File: config.mk
export PLATFORM = asap7
export DESIGN_NAME = div_iter
export DESIGN_NICKNAME = d
export VERILOG_FILES = /design/src/rtl/div_pkg.sv /design/src/rtl/div_step.sv /design/src/rtl/div_iter.sv
export SDC_FILE = /design/constraint.sdc
export NUM_CORES = 1
export LEC_CHECK = 0
export BUFFER_PORTS_ARGS = -buffer_cell BUFx2_ASAP7_75t_R
export CAP_MARGIN = 15
export CORE_MARGIN = 1.2
export CORE_UTILIZATION = 25
export CORNER = BC
export CTS_BUF_LIST = BUFx4_ASAP7_75t_R BUFx8_ASAP7_75t_R
export CTS_CLUSTER_DIAMETER = 15
export CTS_CLUSTER_SIZE = 40
export DETAILED_ROUTE_END_ITERATION = 6
export GPL_TIMING_DRIVEN = 0
export PLACE_DENSITY_LB_ADDON = 0.3
export SYNTH_ARGS = -nofsm -noshare
export SYNTH_HDL_FRONTEND = slang
export SYNTH_SLANG_ARGS = --single-unit
export TNS_END_PERCENT = 20
File: constraint.sdc
# times in ps, capacitances in fF
create_clock -name clk -period 490 [get_ports clk]
set_input_delay 98 -clock clk [delete_from_list [all_inputs] [get_ports clk]]
set_output_delay 98 -clock clk [all_outputs]
set_load 3 [all_outputs]
File: src/rtl/div_pkg.sv
// Shared FSM type, default sizing and helpers for the iterative divider.
package div_pkg;

  typedef enum logic [1:0] {
    IDLE  = 2'd0,
    RUN   = 2'd1,
    FIXUP = 2'd2
  } divState_t;

  // Widest operand the abs helper handles; callers truncate back to their width.
  localparam int MAX_W = 64;

  function automatic int cntWidth(input int n);
    return (n > 1) ? $clog2(n) : 1;
  endfunction

  // Truncating the result to w bits yields the w-bit two's-complement magnitude.
  function automatic logic [MAX_W-1:0] abs_w(input logic [MAX_W-1:0] v, input logic neg);
    return neg ? -v : v;
  endfunction

  localparam int DEF_WIDTH = 32;
  localparam int DEF_STEPS = 1;
  localparam int DEF_CNT_W = cntWidth(DEF_WIDTH / DEF_STEPS);

endpackage

File: src/rtl/div_step.sv
// One combinational restoring-division step: shift {rem,quo} left, trial-subtract divisor.
module div_step
  import div_pkg::*;
#(
  parameter int WIDTH = DEF_WIDTH
) (
  input  logic [WIDTH-1:0] rem,
  input  logic [WIDTH-1:0] quo,
  input  logic [WIDTH-1:0] divisor,
  output logic [WIDTH-1:0] rem_nxt,
  output logic [WIDTH-1:0] quo_nxt
);

  logic [WIDTH:0] shifted;
  logic [WIDTH:0] trial;

  // rem < divisor on entry, so shifted < 2*divisor and trial[WIDTH] is a clean borrow.
  assign shifted = {rem, quo[WIDTH-1]};
  assign trial   = shifted - {1'b0, divisor};
  assign rem_nxt = trial[WIDTH] ? shifted[WIDTH-1:0] : trial[WIDTH-1:0];
  assign quo_nxt = {quo[WIDTH-2:0], ~trial[WIDTH]};

endmodule

File: src/rtl/div_iter.sv
// Iterative radix-2 restoring divider: WIDTH/STEPS_PER_CYCLE RUN cycles plus one FIXUP; done pulses N+2 cycles after start.
// start is ignored while busy; kill aborts without a done pulse and leaves the previous results in place.
module div_iter
  import div_pkg::*;
#(
  parameter int WIDTH           = DEF_WIDTH,
  parameter int STEPS_PER_CYCLE = DEF_STEPS
) (
  input  logic             clk,
  input  logic             rst_n,
  input  logic             start,
  input  logic             signed_op,
  input  logic             kill,
  input  logic [WIDTH-1:0] dividend,
  input  logic [WIDTH-1:0] divisor,
  output logic             busy,
  output logic             done,
  output logic [WIDTH-1:0] quotient,
  output logic [WIDTH-1:0] remainder,
  output logic             div_by_zero,
  output logic             overflow
);

  localparam int N     = WIDTH / STEPS_PER_CYCLE;
  localparam int CNT_W = cntWidth(N);
  localparam logic [CNT_W-1:0] LAST_CNT = CNT_W'(N - 1);
  localparam logic [WIDTH-1:0] MIN_NEG  = {1'b1, {(WIDTH-1){1'b0}}};

  divState_t        state;
  logic [CNT_W-1:0] cnt;
  logic [WIDTH-1:0] remR;
  logic [WIDTH-1:0] quoR;
  logic [WIDTH-1:0] divR;
  logic             signQ;
  logic             signR;
  logic             dbzR;
  logic             ovfR;

  logic             signA;
  logic             signB;
  logic [WIDTH-1:0] absA;
  logic [WIDTH-1:0] absB;
  logic             isZero;
  logic             isOvf;

  assign signA  = signed_op & dividend[WIDTH-1];
  assign signB  = signed_op & divisor[WIDTH-1];
  assign absA   = WIDTH'(abs_w(MAX_W'(dividend), signA));
  assign absB   = WIDTH'(abs_w(MAX_W'(divisor), signB));
  assign isZero = (divisor == '0);
  assign isOvf  = signed_op && (dividend == MIN_NEG) && (divisor == '1);

  assign busy = (state != IDLE);

  logic [WIDTH-1:0] remChain [STEPS_PER_CYCLE+1];
  logic [WIDTH-1:0] quoChain [STEPS_PER_CYCLE+1];

  assign remChain[0] = remR;
  assign quoChain[0] = quoR;

  for (genvar g = 0; g < STEPS_PER_CYCLE; g++) begin : gStep
    div_step #(
      .WIDTH(WIDTH)
    ) uStep (
      .rem     (remChain[g]),
      .quo     (quoChain[g]),
      .divisor (divR),
      .rem_nxt (remChain[g+1]),
      .quo_nxt (quoChain[g+1])
    );
  end

  always_ff @(posedge clk or negedge rst_n) begin
    if (!rst_n) begin
      state       <= IDLE;
      cnt         <= '0;
      remR        <= '0;
      quoR        <= '0;
      divR        <= '0;
      signQ       <= 1'b0;
      signR       <= 1'b0;
      dbzR        <= 1'b0;
      ovfR        <= 1'b0;
      done        <= 1'b0;
      quotient    <= '0;
      remainder   <= '0;
      div_by_zero <= 1'b0;
      overflow    <= 1'b0;
    end else begin
      done <= 1'b0;
      case (state)
        IDLE: begin
          if (start && !kill) begin
            divR  <= absB;
            signQ <= signA ^ signB;
            signR <= signA;
            cnt   <= '0;
            dbzR  <= isZero;
            ovfR  <= isOvf && !isZero;
            // Special cases preload the final magnitudes and go straight to FIXUP.
            if (isZero) begin
              remR  <= absA;
              quoR  <= '1;
              state <= FIXUP;
            end else if (isOvf) begin
              remR  <= '0;
              quoR  <= absA;
              state <= FIXUP;
            end else begin
              remR  <= '0;
              quoR  <= absA;
              state <= RUN;
            end
          end
        end
        RUN: begin
          if (kill) begin
            state <= IDLE;
          end else begin
            remR <= remChain[STEPS_PER_CYCLE];
            quoR <= quoChain[STEPS_PER_CYCLE];
            cnt  <= cnt + CNT_W'(1);
            if (cnt == LAST_CNT) state <= FIXUP;
          end
        end
        FIXUP: begin
          state <= IDLE;
          if (!kill) begin
            done        <= 1'b1;
            quotient    <= dbzR ? '1 : (signQ ? -quoR : quoR);
            remainder   <= signR ? -remR : remR;
            div_by_zero <= dbzR;
            overflow    <= ovfR;
          end
        end
        default: state <= IDLE;
      endcase
    end
  end

endmodule

Yosys cells after proc, flatten, opt, wreduce, memory -nomap -nowiden
Cells that the tools add are included.
{"block": "totals", "regBits": 174, "in_bits": 69, "out_inout_bits": 68, "wordCells": 72}
{"block": "classes", "addsub": 6, "eq_ne": 8, "muxes": 25, "bitwise_logic": 5, "reduce_logical": 14}
{"operator": "$mux 32", "count": 12}
{"operator": "$neg 32->32", "count": 4}
{"operator": "$pmux 32 s2", "count": 2}
{"operator": "$eq 32x32->1 const B", "count": 2}
{"operator": "$sub 33x32->33", "count": 1}
{"operator": "$logic_not 32->1", "count": 1}
{"operator": "$mux 2", "count": 5}
{"operator": "$mux 5", "count": 2}
{"operator": "$pmux 5 s2", "count": 1}
{"operator": "$reduce_and 2->1", "count": 3}
{"operator": "$add 5x1->5 const B", "count": 1}
{"operator": "$eq 5x5->1 const B", "count": 1}
{"operator": "$logic_and 1x1->1", "count": 4}
{"operator": "$ne 2x2->1 const B", "count": 2}
{"operator": "$pmux 2 s2", "count": 1}
{"operator": "$reduce_bool 2->1", "count": 2}
{"operator": "$ne 3x3->1 const B", "count": 1}
{"operator": "$reduce_and 3->1", "count": 1}
{"operator": "$and 1x1->1", "count": 2}
{"operator": "$eq 2x1->1 const B", "count": 1}
{"operator": "$eq 2x2->1 const B", "count": 1}
{"operator": "$logic_not 1->1", "count": 2}
{"operator": "$logic_not 2->1", "count": 1}
{"operator": "$mux 1", "count": 2}
{"operator": "2 further kinds", "count": 3}

Depth between registers and ports, before layout
Gate-level depths: netlist of the first run.
{"block": "logic_depth", "depth_word": 7, "mapped_depth": 14, "depth_no_buf": 12}

Cells and area by module
Synthesis of the first run repeated with hierarchy kept, for this count alone.
{"block": "hier_totals", "cells_unflattened": 1663, "hier_area_um2": 216.498}
{"mod": "div_iter", "n_inst": 1, "cells_per_inst": 1176, "area_per_inst_um2": 164.069}
{"mod": "div_step", "n_inst": 1, "cells_per_inst": 487, "area_per_inst_um2": 52.430}

Worst setup path after synthesis of the first run
OpenSTA, ideal clock, no wires.
{"block": "synth_timing", "path_kind": "input -> register", "from": "in divisor[4]", "to": "reg quoR[9]", "setup_ps": 15.5, "arrival_ps": 390.1, "required_ps": 474.5, "path_slack_ps": 84.4, "path_stages": 11, "path_cell_list": "OR5x1 -> OR3x1 -> OR4x1 -> OR3x1 -> OR4x1 -> OR3x1 -> BUFx2 -> AND2x2 -> BUFx2 -> AO221x1 -> OAI21x1"}
{"block": "synth_between", "elab_chain_cells": 4}
{"element": "from (decl)", "line_no": "div_iter.sv:15", "text": "input logic [WIDTH-1:0] divisor,"}
{"element": "$logic_not 32->1", "line_no": "div_iter.sv:50", "text": "assign isZero = (divisor == '0);"}
{"element": "$mux 32", "line_no": "div_iter.sv:101", "text": "if (isZero) begin"}
{"element": "$mux 32", "line_no": "div_iter.sv:93", "text": "if (start && !kill) begin"}
{"element": "$pmux 32 s2", "line_no": "div_iter.sv:91", "text": "case (state)"}
{"element": "to (signal assigned)", "line_no": "div_iter.sv:107", "text": "quoR <= absA;"}
{"element": "to (signal assigned)", "line_no": "div_iter.sv:111", "text": "quoR <= absA;"}
{"element": "to (signal assigned)", "line_no": "div_iter.sv:121", "text": "quoR <= quoChain[STEPS_PER_CYCLE];"}
{"element": "to (decl)", "line_no": "div_iter.sv:32", "text": "logic [WIDTH-1:0] quoR;"}
No other way between the ends. The select of a mux whose other input is x is not followed.
A chain may end at the register's enable or synchronous reset.

Final worst setup path of the first run
{"block": "layout_timing", "from": "in divisor[3]", "to": "reg quoR[9]"}
Same word-level chain as after synthesis.

==> flow_metrics.py, run 1 <==
metrics = {
    "synth": {
        "yosysWarnings": 1,
        "yosysUniqueCellTypes": 41,
        "yosysSeqAreaShare_pct": 32.3,
        "synth_area_um2": 204,
        "ys_seq_elements": 174,
        "synthArstFlopShare_pct": 100,
        "syn-instance-count": 1518,
        "synth_flop_cell": "DFFASRHQNx1",
        "synth.avg_cell_area_um2": 0.135,
    },
    "run_status": {
        "status": "complete, no violations",
    },
    "clock_tree": {
        "clkSlewWorstSetupHoldPaths_ps": 15,
        "cts_made_buffers": 17,
        "ctsLongestPathBuffers": 2,
        "clock-sinks": 174,
        "htree_levels": 4,
        "cts.repair.resized": 0,
        "clkLatencyLatePin_ps": 54,
        "cts_setup_buffers": 0,
        "hold_buffers": 0,
        "root_buffer": "BUFx8",
        "cts_tree": "built",
    },
    "sta": {
        "fmax_ghz": 2.42,
        "slew_headroom_pct": 43.6,
        "tns_ps": 0,
        "skew_ps": 5.05,
        "post-route-min-period_ps": 414,
        "setup_viol": 0,
        "finalHoldViolCount": 0,
        "period_share_pct": 84.4,
        "tightestPinTransition_ps": 180,
        "maxSlewViolCount": 0,
        "rsz0062_at_grt": "false",
    },
    "floorplanning": {
        "core_area_um2": 808,
        "io_pins": 137,
        "start_util_pct": 25.3,
        "fp.dieW_um": 31.0,
        "die_y_um": 31.0,
        "rows": 105,
        "die_area_um2": 960,
    },
    "grt": {
        "grtUsageTotal_pct": 7.48,
        "overflow": 0,
        "grt_pass1_vias": 14000,
        "grt_pass1_wl_um": 8700,
        "grt_max_degree": 67,
    },
    "pwr": {
        "switchingPower_uw": 1180,
        "power_uw": 2870,
        "p_seq_share_pct": 24.3,
        "power_leakage_uw": 0.141,
        "internal_power_uw": 1690,
        "p_per_area_nw_per_um2": 12200,
        "swShare_pct": 41.2,
        "comb_power_share_pct": 61.3,
        "clockPowerShare_pct": 14.4,
        "max-vdd-ir-drop_v": 0.00364,
    },
    "worst_setup_path": {
        "worstSetupPathType": "in2reg",
        "required_ps": 526,
        "cp-end-kind": "register",
        "cp.arrival_ps": 450,
        "crit_path_start_kind": "primary input",
        "worst-path-max-fanout": 10,
    },
    "final_layout": {
        "fillers": 3832,
        "areaGrowthSynthToFinish_pct": 14.9,
        "layout.nets": 1918,
        "antenna_cells": 0,
        "drive_gt1_share_pct": 42.0,
    },
    "place": {
        "gp_congestion": 0.594,
        "io_buffers": 136,
        "hpwl_um": 4970,
    },
    "worst_hold_path": {
        "hold_class": "reg2reg",
    },
    "routing": {
        "drt_iter0_markers": 284,
        "vias_per_cell": 7.44,
        "drtPass1Iterations": 5,
        "wire_per_inst_um": 2.86,
        "vias": 15800,
        "routed_wl_um": 6070,
        "postRouteAntennaNets": 0,
        "drc": 0,
    },
    "job": {
        "max_cap_violations": 0,
    },
}
[layout make-up]
type                            instances  area, um^2  area share (%)
Tie cell                              174        7.61            3.24
Buffer                                106        7.79            3.32
Clock inverter                         14        1.53           0.652
Sequential cell                       174        66.0            28.1
Inverter                              134        5.86            2.50
Timing Repair Buffer                  138        10.6            4.51
Clock buffer                           18        3.15            1.34
Multi-Input combinational cell       1103         125            53.1
Tap cell                              263        7.67            3.27
[state kept, by name, indices dropped and copies added (netlist names)]
register / cells
remainder: 32
signR: 1
divR: 32
dbzR: 1
quotient: 32
state: 2
signQ: 1
overflow: 1
div_by_zero: 1
done: 1
remR: 32
ovfR: 1
quoR: 32
cnt: 5
[power by group through the flow]
stage               sequential [uW]  combinational, uW  clock, uW
finish                          698               1760        412
global route                    704               1820        435
CTS                             697               1760        419
detailed placement              708               1750          0
global placement                711               1740          0
floorplan                       682               1510          0
[cells by family (layout without fill, tap and decap cells)]
kind of cell | after synthesis | in the layout | share of synthesized area (%)
flops | 174 | 174 | 32.3
xor+xnor | 190 | 190 | 14.9
simple gates | 462 | 462 | 20.5
fa+ha+maj | 12 | 12 | 0.806
compound gates | 439 | 439 | 24.8
buf+inv | 240 | 410 | 6.68
other cells | 1 | 174 | 0.0214
[critical path, stage by stage]
cell,delay (ps)
BUFx2,15
OR5x1,43
OR3x1,32
OR4x1,37
OR3x1,27
OR4x1,41
OR3x1,36
BUFx2,30
AND2x2,24
BUFx2,24
AO221x1,28
OAI21x1,6
[metrics by stage]
| stage | setup WS (ps) | hold WS (ps) | cell area [um^2] | utilization, % | instances |
|---|---|---|---|---|---|
| 2_1_floorplan | 84.4 | 37.2 | 212 | - | 1691 |
| 3_3_place_gp | 26.5 | 38.5 | 230 | 28.4 | 2090 |
| 5_1_grt | 70.6 | 39.3 | 235 | 29.1 | 2124 |
| 6_report | 76.4 | 38.6 | 235 | 29.1 | 2124 |
| 4_1_cts | 84.1 | 38.7 | 235 | 29.1 | 2124 |
| 3_5_place_dp | 26.4 | 38.4 | 230 | 28.5 | 2092 |
[layer usage]
metal	vias up	part of all wire [%]	track usage [%]	routed length, um
M1	5755	-	-	-
M2	9027	40	17.2	2440
M3	897	47	14.5	2850
M4	125	9.6	2.85	585
M5	4	3.2	2.01	193
M6	0	0.049	0	3
M7	-	0	0	0
[synth_stat cells, types with 12 or more instances]
cell type    number  area share, %
AO21x1          128            5.5
DFFASRHQNx1     174             32
OA21x2           83            4.1
AOI21x1          20            1.1
BUFx2           104            3.7
AO221x1          32            2.3
OR4x1            16           0.80
NOR2x1           21           0.90
AND4x1           26            1.3
INVx1           134            2.9
AO22x1           12           0.77
AND2x2          141            6.0
AO32x1           14           0.80
OR3x1            70            3.0
AOI22x1          34            2.4
AND3x1           66            2.8
XNOR2x2         160             13
XOR2x2           30            2.4
OR2x2            31            1.3
OAI21x1          50            2.9
NAND2x1          71            3.0
OA211x2          32            1.8
[path summary, 6_finish.rpt]
| path | cells past startpoint | slack (ps) | end | from |
|---|---|---|---|---|
| min | 1 | 39 | quotient[9]$_DFFE_PN0P_ | quotient[9]$_DFFE_PN0P_ |
| max | 12 | 76 | quoR[9]$_DFFE_PN0P_ | divisor[3] |
| min reg2reg | 1 | 39 | quotient[9]$_DFFE_PN0P_ | quotient[9]$_DFFE_PN0P_ |
| max in group asynchronous | 2 | 340 | remR[18]$_DFFE_PN0P_ | rst_n |
| max reg2reg | 11 | 95 | remainder[31]$_DFFE_PN0P_ | remR[0]$_DFFE_PN0P_ |
| min in group asynchronous | 1 | 53 | div_by_zero$_DFFE_PN0P_ | rst_n |
[placed cells by master, fill, tap and decap left out, types with 5 or more instances in the layout]
| master | n |
|---|---|
| MAJx2 | 11 |
| AND4x1 | 26 |
| OR3x1 | 70 |
| OAI21x1 | 50 |
| AO22x1 | 12 |
| OA211x2 | 32 |
| AO32x1 | 14 |
| AO21x1 | 128 |
| BUFx2 | 239 |
| AOI22x1 | 34 |
| NOR2x1 | 21 |
| AOI221x1 | 6 |
| AND3x1 | 66 |
| AO221x1 | 32 |
| AND2x2 | 141 |
| OA33x2 | 5 |
| AOI21x1 | 20 |
| OR2x2 | 31 |
| INVx5 | 8 |
| XOR2x2 | 30 |
| AND5x1 | 11 |
| OA21x2 | 83 |
| XNOR2x2 | 160 |
| OR4x1 | 16 |
| NAND2x1 | 71 |
| INVx1 | 134 |
| BUFx8 | 18 |
| TIEHIx1 | 174 |
| AOI211x1 | 7 |
| DFFASRHQNx1 | 174 |
No activity file was read; power rests on OpenSTA's default activity.
==> run 2: changes to the inputs <==
==> constraint.sdc (replaced) <==
# times in ps, capacitances in fF
create_clock -name clk -period 365 [get_ports clk]
set_input_delay 73 -clock clk [delete_from_list [all_inputs] [get_ports clk]]
set_output_delay 73 -clock clk [all_outputs]
set_load 3 [all_outputs]
==> run 2 against run 1 <==
  * Via count rose by 0.12%
  * Clock power rose by 37%
  * Non-clock buffer count rose by 9
  * Flip-flop and latch count did not move
  * Wire length rose by 0.84%
  * Combinational power rose by 37%
  * Sequential share of layout area fell by 0.18 points
  * Final cell count rose by 0.38%
  * Sequential power rose by 34%
  * Clock skew fell by 0.53 ps
  * Count of clock-buffer cells in the layout rose by 4
  * Total power rose by 36%
==> flow_metrics.py, run 2 (synthesis gave the netlist of run 1 again) <==
metrics = {
    "clock_tree": {
        "clkSlewWorstSetupHoldPaths_ps": 14,
        "cts_made_buffers": 17,
        "clkLatencyLatePin_ps": 54,
        "htree_levels": 4,
        "ctsLongestPathBuffers": 2,
        "clock-sinks": 174,
        "cts_tree": "built",
        "root_buffer": "BUFx8",
    },
    "job": {
        "max_cap_violations": 0,
    },
    "grt": {
        "grtUsageTotal_pct": 7.57,
        "grt_pass1_vias": 14200,
        "overflow": 0,
        "grt_max_degree": 68,
        "grt_pass1_wl_um": 8780,
    },
    "pwr": {
        "p_per_area_nw_per_um2": 16600,
        "power_leakage_uw": 0.143,
        "swShare_pct": 40.2,
        "max-vdd-ir-drop_v": 0.00460,
        "comb_power_share_pct": 61.7,
        "p_seq_share_pct": 23.9,
        "switchingPower_uw": 1570,
        "clockPowerShare_pct": 14.4,
        "internal_power_uw": 2340,
    },
    "final_layout": {
        "layout_common_cells": "228 x BUFx2, 174 x DFFASRHQNx1, 174 x TIEHIx1",
        "final_core_util_pct": 29.2,
        "antenna_cells": 0,
        "mostFrequentLayoutCell": "BUFx2",
        "layout.nets": 1927,
        "drive_gt1_share_pct": 42.7,
        "fillers": 3832,
        "layout.cells.non_filler": 2132,
        "areaGrowthSynthToFinish_pct": 15.7,
    },
    "worst_setup_path": {
        "cp.arrival_ps": 398,
        "worstSetupPathType": "in2reg",
        "required_ps": 402,
        "crit_path_start_kind": "primary input",
        "cp-end-kind": "register",
        "worst-path-max-fanout": 10,
    },
    "floorplanning": {
        "die_y_um": 31.0,
        "die_area_um2": 960,
        "start_util_pct": 25.3,
        "io_pins": 137,
        "core_area_um2": 808,
        "fp.dieW_um": 31.0,
        "rows": 105,
    },
    "routing": {
        "drtPass1Iterations": 5,
        "vias_per_cell": 7.42,
        "drt_iter0_markers": 432,
        "wire_per_inst_um": 2.87,
        "postRouteAntennaNets": 0,
        "routed_wl_um": 6120,
        "vias": 15800,
        "m4WireLength_um": 624,
        "drc": 0,
        "drt-m2-wl_um": 2400,
        "dr_wl_m3_um": 2900,
    },
    "sta": {
        "setup_viol": 0,
        "finalHoldViolCount": 0,
        "period_share_pct": 99.0,
        "slew_headroom_pct": 49.7,
        "tightestPinTransition_ps": 161,
        "fmax_ghz": 2.77,
        "rsz0062_at_grt": "true",
        "skew_ps": 4.52,
        "holdWs_ps": 36.6,
        "maxSlewViolCount": 0,
        "post-route-min-period_ps": 361,
    },
    "place": {
        "gp_congestion": 0.598,
        "hpwl_um": 4970,
        "io_buffers": 136,
        "dp_cells": 2092,
    },
    "run_status": {
        "status": "complete, no violations",
    },
    "worst_hold_path": {
        "hold_class": "in2async",
    },
}
## run 2: cell count changes in the layout (fill, tap and decap cells not counted), sizes merged
cell	change
BUF	+13
CKINVDC	-1
INV	-4
## run 2: critical path, cell delays in order
cell and delay, ps:
BUFx2 15, OR5x1 42, OR3x2 32, OR4x1 35
OR3x1 27, OR4x2 37, OR3x2 32, OR2x2 24
BUFx6f 17, BUFx6f 17, OA211x2 30, AOI22x1 10
## run 2: final cells by class
type / instances / area [um^2] / share of cell area [%]
well taps: 263 / 7.67 / 3.24
repair buffers: 147 / 11.4 / 4.81
tie cells: 174 / 7.61 / 3.22
plain buffers: 106 / 8.33 / 3.52
flip-flops and latches: 174 / 66.0 / 27.9
multi-input cells: 1103 / 125 / 52.9
clock inverters: 9 / 0.714 / 0.302
inverters: 134 / 5.88 / 2.49
clock buffers: 22 / 3.85 / 1.63
## run 2: routing by layer
layer	vias to the layer above	track usage, %	part of all wire, %
M2	9026	17.4	39
M6	0	0	0.016
M4	135	3.09	10
M7	-	0	0
M1	5771	-	-
M3	891	14.6	47
M5	4	1.99	3.1
## run 2: path summary, 6_finish.rpt
kind	start	end	slack, ps	depth (start not counted)
min in group clk	quotient[15]$_DFFE_PN0P_	quotient[15]$_DFFE_PN0P_	39	1
max in group asynchronous	rst_n	divR[9]$_DFFE_PN0P_	228	2
worst max-delay path	divisor[3]	quoR[17]$_DFFE_PN0P_	4	12
worst min register to register	quotient[15]$_DFFE_PN0P_	quotient[15]$_DFFE_PN0P_	39	1
worst max register to register	divR[0]$_DFFE_PN0P_	remR[27]$_DFFE_PN0P_	6	13
worst min-delay path	rst_n	quotient[21]$_DFFE_PN0P_	37	1
## run 2: stage by stage
step	setup TNS, ps	power (uW)	setup WS [ps]	area [um^2]
5_1_grt	-2.93	4040	-2.66	236
3_5_place_dp	-3135	3300	-57.5	230
3_3_place_gp	-3136	3300	-57.6	230
4_1_cts	0	3890	0.175	235
2_1_floorplan	-26.0	2950	-4.98	212
6_report	0	3910	3.83	236
## run 2: power by group through the flow
stage	sequential [uW]	clock [uW]	combinational, uW
2_1_floorplan	916	0	2030
3_5_place_dp	950	0	2350
6_report	935	563	2420
3_3_place_gp	955	0	2340
4_1_cts	935	572	2380
5_1_grt	945	595	2500
## run 2: what timing repair did
| item | 4_1_cts | 5_1_grt |
|---|---|---|
| setup buffers | 2 | 7 |
| resized for setup | 10 | 14 |
| setup endpoints to repair | 35 | 47 |
| hold buffers | 0 | 0 |
| pin swaps | 1 | 5 |
==> run 3: changes to the inputs <==
--- a/config.mk
+++ b/config.mk
@@ -15,7 +15,8 @@
 export CTS_CLUSTER_SIZE = 40
 export DETAILED_ROUTE_END_ITERATION = 6
 export GPL_TIMING_DRIVEN = 0
-export PLACE_DENSITY_LB_ADDON = 0.3
+export PLACE_DENSITY = 0.39
+export SKIP_LAST_GASP = 1
 export SYNTH_ARGS = -nofsm -noshare
 export SYNTH_HDL_FRONTEND = slang
 export SYNTH_SLANG_ARGS = --single-unit
==> constraint.sdc (replaced) <==
# times in ps, capacitances in fF
create_clock -name clk -period 400 [get_ports clk]
set_input_delay 80 -clock clk [delete_from_list [all_inputs] [get_ports clk]]
set_output_delay 80 -clock clk [all_outputs]
set_load 3 [all_outputs]
==> run 3 against run 2 <==
  * Register-to-register slack better by 2 ps
  * Clock skew hardly changed
  * Hold slack better by 2.0 ps
  * First-iteration DRC count is 13% lower
  * Clock power is 14% lower
  * Utilization is 0.20 points lower
  * Non-clock buffer count is 8 lower
  * Critical endpoint is now quoR[27]$_DFFE_PN0P_
  * Die area stayed put
  * Largest cell class unchanged
  * Global-route usage is 0.65 points higher
==> flow_metrics.py, run 3 (synthesis gave the netlist of run 1 again) <==
metrics = {
    "worst_setup_path": {
        "required_ps": 435,
        "worst-path-max-fanout": 10,
        "ff2ff_path_depth": 11,
        "reg2reg_slack_ps": 8,
        "cp.arrival_ps": 434,
        "crit_path_start_kind": "primary input",
        "endpoint": "quoR[27]$_DFFE_PN0P_",
        "r2r_end": "remainder[31]$_DFFE_PN0P_",
        "cp-end-kind": "register",
        "regToRegStartpoint": "remR[0]$_DFFE_PN0P_",
        "worstSetupPathType": "in2reg",
        "crit_path_start": "divisor[3]",
    },
    "routing": {
        "vias": 15900,
        "drc": 0,
        "postRouteAntennaNets": 0,
        "wire_per_inst_um": 3.12,
        "routed_wl_um": 6630,
        "drt_iter0_markers": 374,
        "vias_per_cell": 7.52,
        "drtPass1Iterations": 4,
    },
    "sta": {
        "skew_ps": 4.49,
        "finalHoldViolCount": 0,
        "period_share_pct": 99.7,
        "rsz0062_at_grt": "true",
        "tightestPinTransition_ps": 168,
        "fmax_ghz": 2.51,
        "slew_headroom_pct": 47.6,
        "maxSlewViolCount": 0,
        "post-route-min-period_ps": 399,
        "tns_ps": 0,
        "setup_viol": 0,
    },
    "final_layout": {
        "mostFrequentLayoutCell": "BUFx2",
        "layout.cells.non_filler": 2121,
        "final_core_util_pct": 29.0,
        "layout.nets": 1919,
        "drive_gt1_share_pct": 42.0,
        "layout_common_cells": "237 x BUFx2, 174 x DFFASRHQNx1, 174 x TIEHIx1",
        "antenna_cells": 0,
        "fillers": 4000,
        "areaGrowthSynthToFinish_pct": 14.9,
        "finalInstanceArea_um2": 235,
    },
    "clock_tree": {
        "clkLatencyLatePin_ps": 53,
        "clock-sinks": 174,
        "htree_levels": 4,
        "cts_setup_buffers": 0,
        "ctsLongestPathBuffers": 2,
        "cts_tree": "built",
        "cts_made_buffers": 17,
        "clkSlewWorstSetupHoldPaths_ps": 12,
        "root_buffer": "BUFx8",
    },
    "place": {
        "postPlaceCellArea_um2": 230,
        "gp_congestion": 0.591,
        "dp_cells": 2093,
        "io_buffers": 136,
        "hpwl_um": 5360,
    },
    "grt": {
        "grt_pass1_vias": 14100,
        "grt_pass1_wl_um": 9390,
        "grtUsageTotal_pct": 8.22,
        "overflow": 0,
        "grt_max_degree": 63,
    },
    "pwr": {
        "switchingPower_uw": 1440,
        "comb_power_share_pct": 62.0,
        "p_seq_share_pct": 24.3,
        "p_per_area_nw_per_um2": 15000,
        "power_leakage_uw": 0.141,
        "max-vdd-ir-drop_v": 0.00423,
        "swShare_pct": 40.9,
        "internal_power_uw": 2090,
        "clockPowerShare_pct": 13.7,
    },
    "worst_hold_path": {
        "min-delay-start": "quotient[27]$_DFFE_PN0P_",
        "hold_class": "reg2reg",
    },
    "floorplanning": {
        "fp.dieW_um": 31.0,
        "core_area_um2": 808,
        "die_area_um2": 960,
        "io_pins": 137,
        "start_util_pct": 25.3,
        "rows": 105,
        "die_y_um": 31.0,
    },
    "run_status": {
        "status": "complete, no violations",
    },
    "job": {
        "max_cap_violations": 0,
    },
}
-- run 3: cell count changes in the layout (fill, tap and decap cells not counted), moves of 2 or more --
| cell | previous run | this run |
|---|---|---|
| BUFx3 | 14 | 3 |
| BUFx2 | 228 | 237 |
| BUFx6f | 6 | 0 |
| INVx4 | 4 | 0 |
| BUFx4 | 1 | 4 |
| BUFx8 | 22 | 19 |
| AND3x1 | 64 | 66 |
| AND3x2 | 2 | 0 |
| OR3x1 | 68 | 70 |
| OR3x2 | 2 | 0 |
-- run 3: power by group through the flow --
stage	logic, uW	registers, uW	clock network, uW
4_1_cts	2190	859	497
2_1_floorplan	1860	836	0
5_1_grt	2280	870	517
3_5_place_dp	2180	873	0
3_3_place_gp	2170	877	0
6_report	2190	858	484
-- run 3: worst min path at each step --
stage                     depth (start not counted)  slack (ps)                  endpoint
after floorplan                                   1          37  quotient[10]$_DFFE_PN0P_
after CTS                                         1          39  quotient[20]$_DFFE_PN0P_
final                                             1          39  quotient[27]$_DFFE_PN0P_
after global placement                            1          38   quotient[4]$_DFFE_PN0P_
after global routing                              1          40   quotient[6]$_DFFE_PN0P_
after detailed placement                          1          39  quotient[20]$_DFFE_PN0P_
-- run 3: critical path: stages --
cell	delay [ps]
BUFx2	15
OR5x1	42
OR3x1	32
OR4x1	37
OR3x1	27
OR4x1	40
OR3x1	36
BUFx2	32
AND2x2	24
BUFx2	26
AO221x1	27
OAI21x1	6
-- run 3: metal layers --
layer  vias up  track usage [%]  wire length [um]
M1        5752                -                 -
M2        9353             20.7              3010
M3         722             15.7              3070
M4         111             2.08               417
M5           6             1.63               132
M6           2                0                 1
M7           -                0                 0
-- run 3: final cells by class --
| cell class | count | area (um^2) | area share, % |
|---|---|---|---|
| Timing Repair Buffer | 139 | 10.9 | 4.64 |
| Buffer | 106 | 7.81 | 3.33 |
| Clock buffer | 22 | 3.63 | 1.55 |
| Tap cell | 263 | 7.67 | 3.27 |
| Tie cell | 174 | 7.61 | 3.24 |
| Multi-Input combinational cell | 1103 | 125 | 53.2 |
| Sequential cell | 174 | 66.0 | 28.1 |
| Clock inverter | 6 | 0.467 | 0.199 |
| Inverter | 134 | 5.86 | 2.50 |
-- run 3: repair_timing --
| action | CTS | global route |
|---|---|---|
| gates resized for setup | 0 | 3 |
| endpoints found under the setup margin | 0 | 18 |
| hold buffers | 0 | 0 |
| hold endpoints to repair | 0 | 0 |
-- run 3: metrics by stage --
stage                     hold slack [ps]  worst slack, ps  power (uW)
after floorplan                      37.2             12.4        2690
after global placement               38.4            -49.4        3050
after detailed placement             38.6            -49.4        3060
after CTS                            38.9             1.55        3540
after global routing                 39.7            -5.27        3660
final                                38.6             1.07        3530
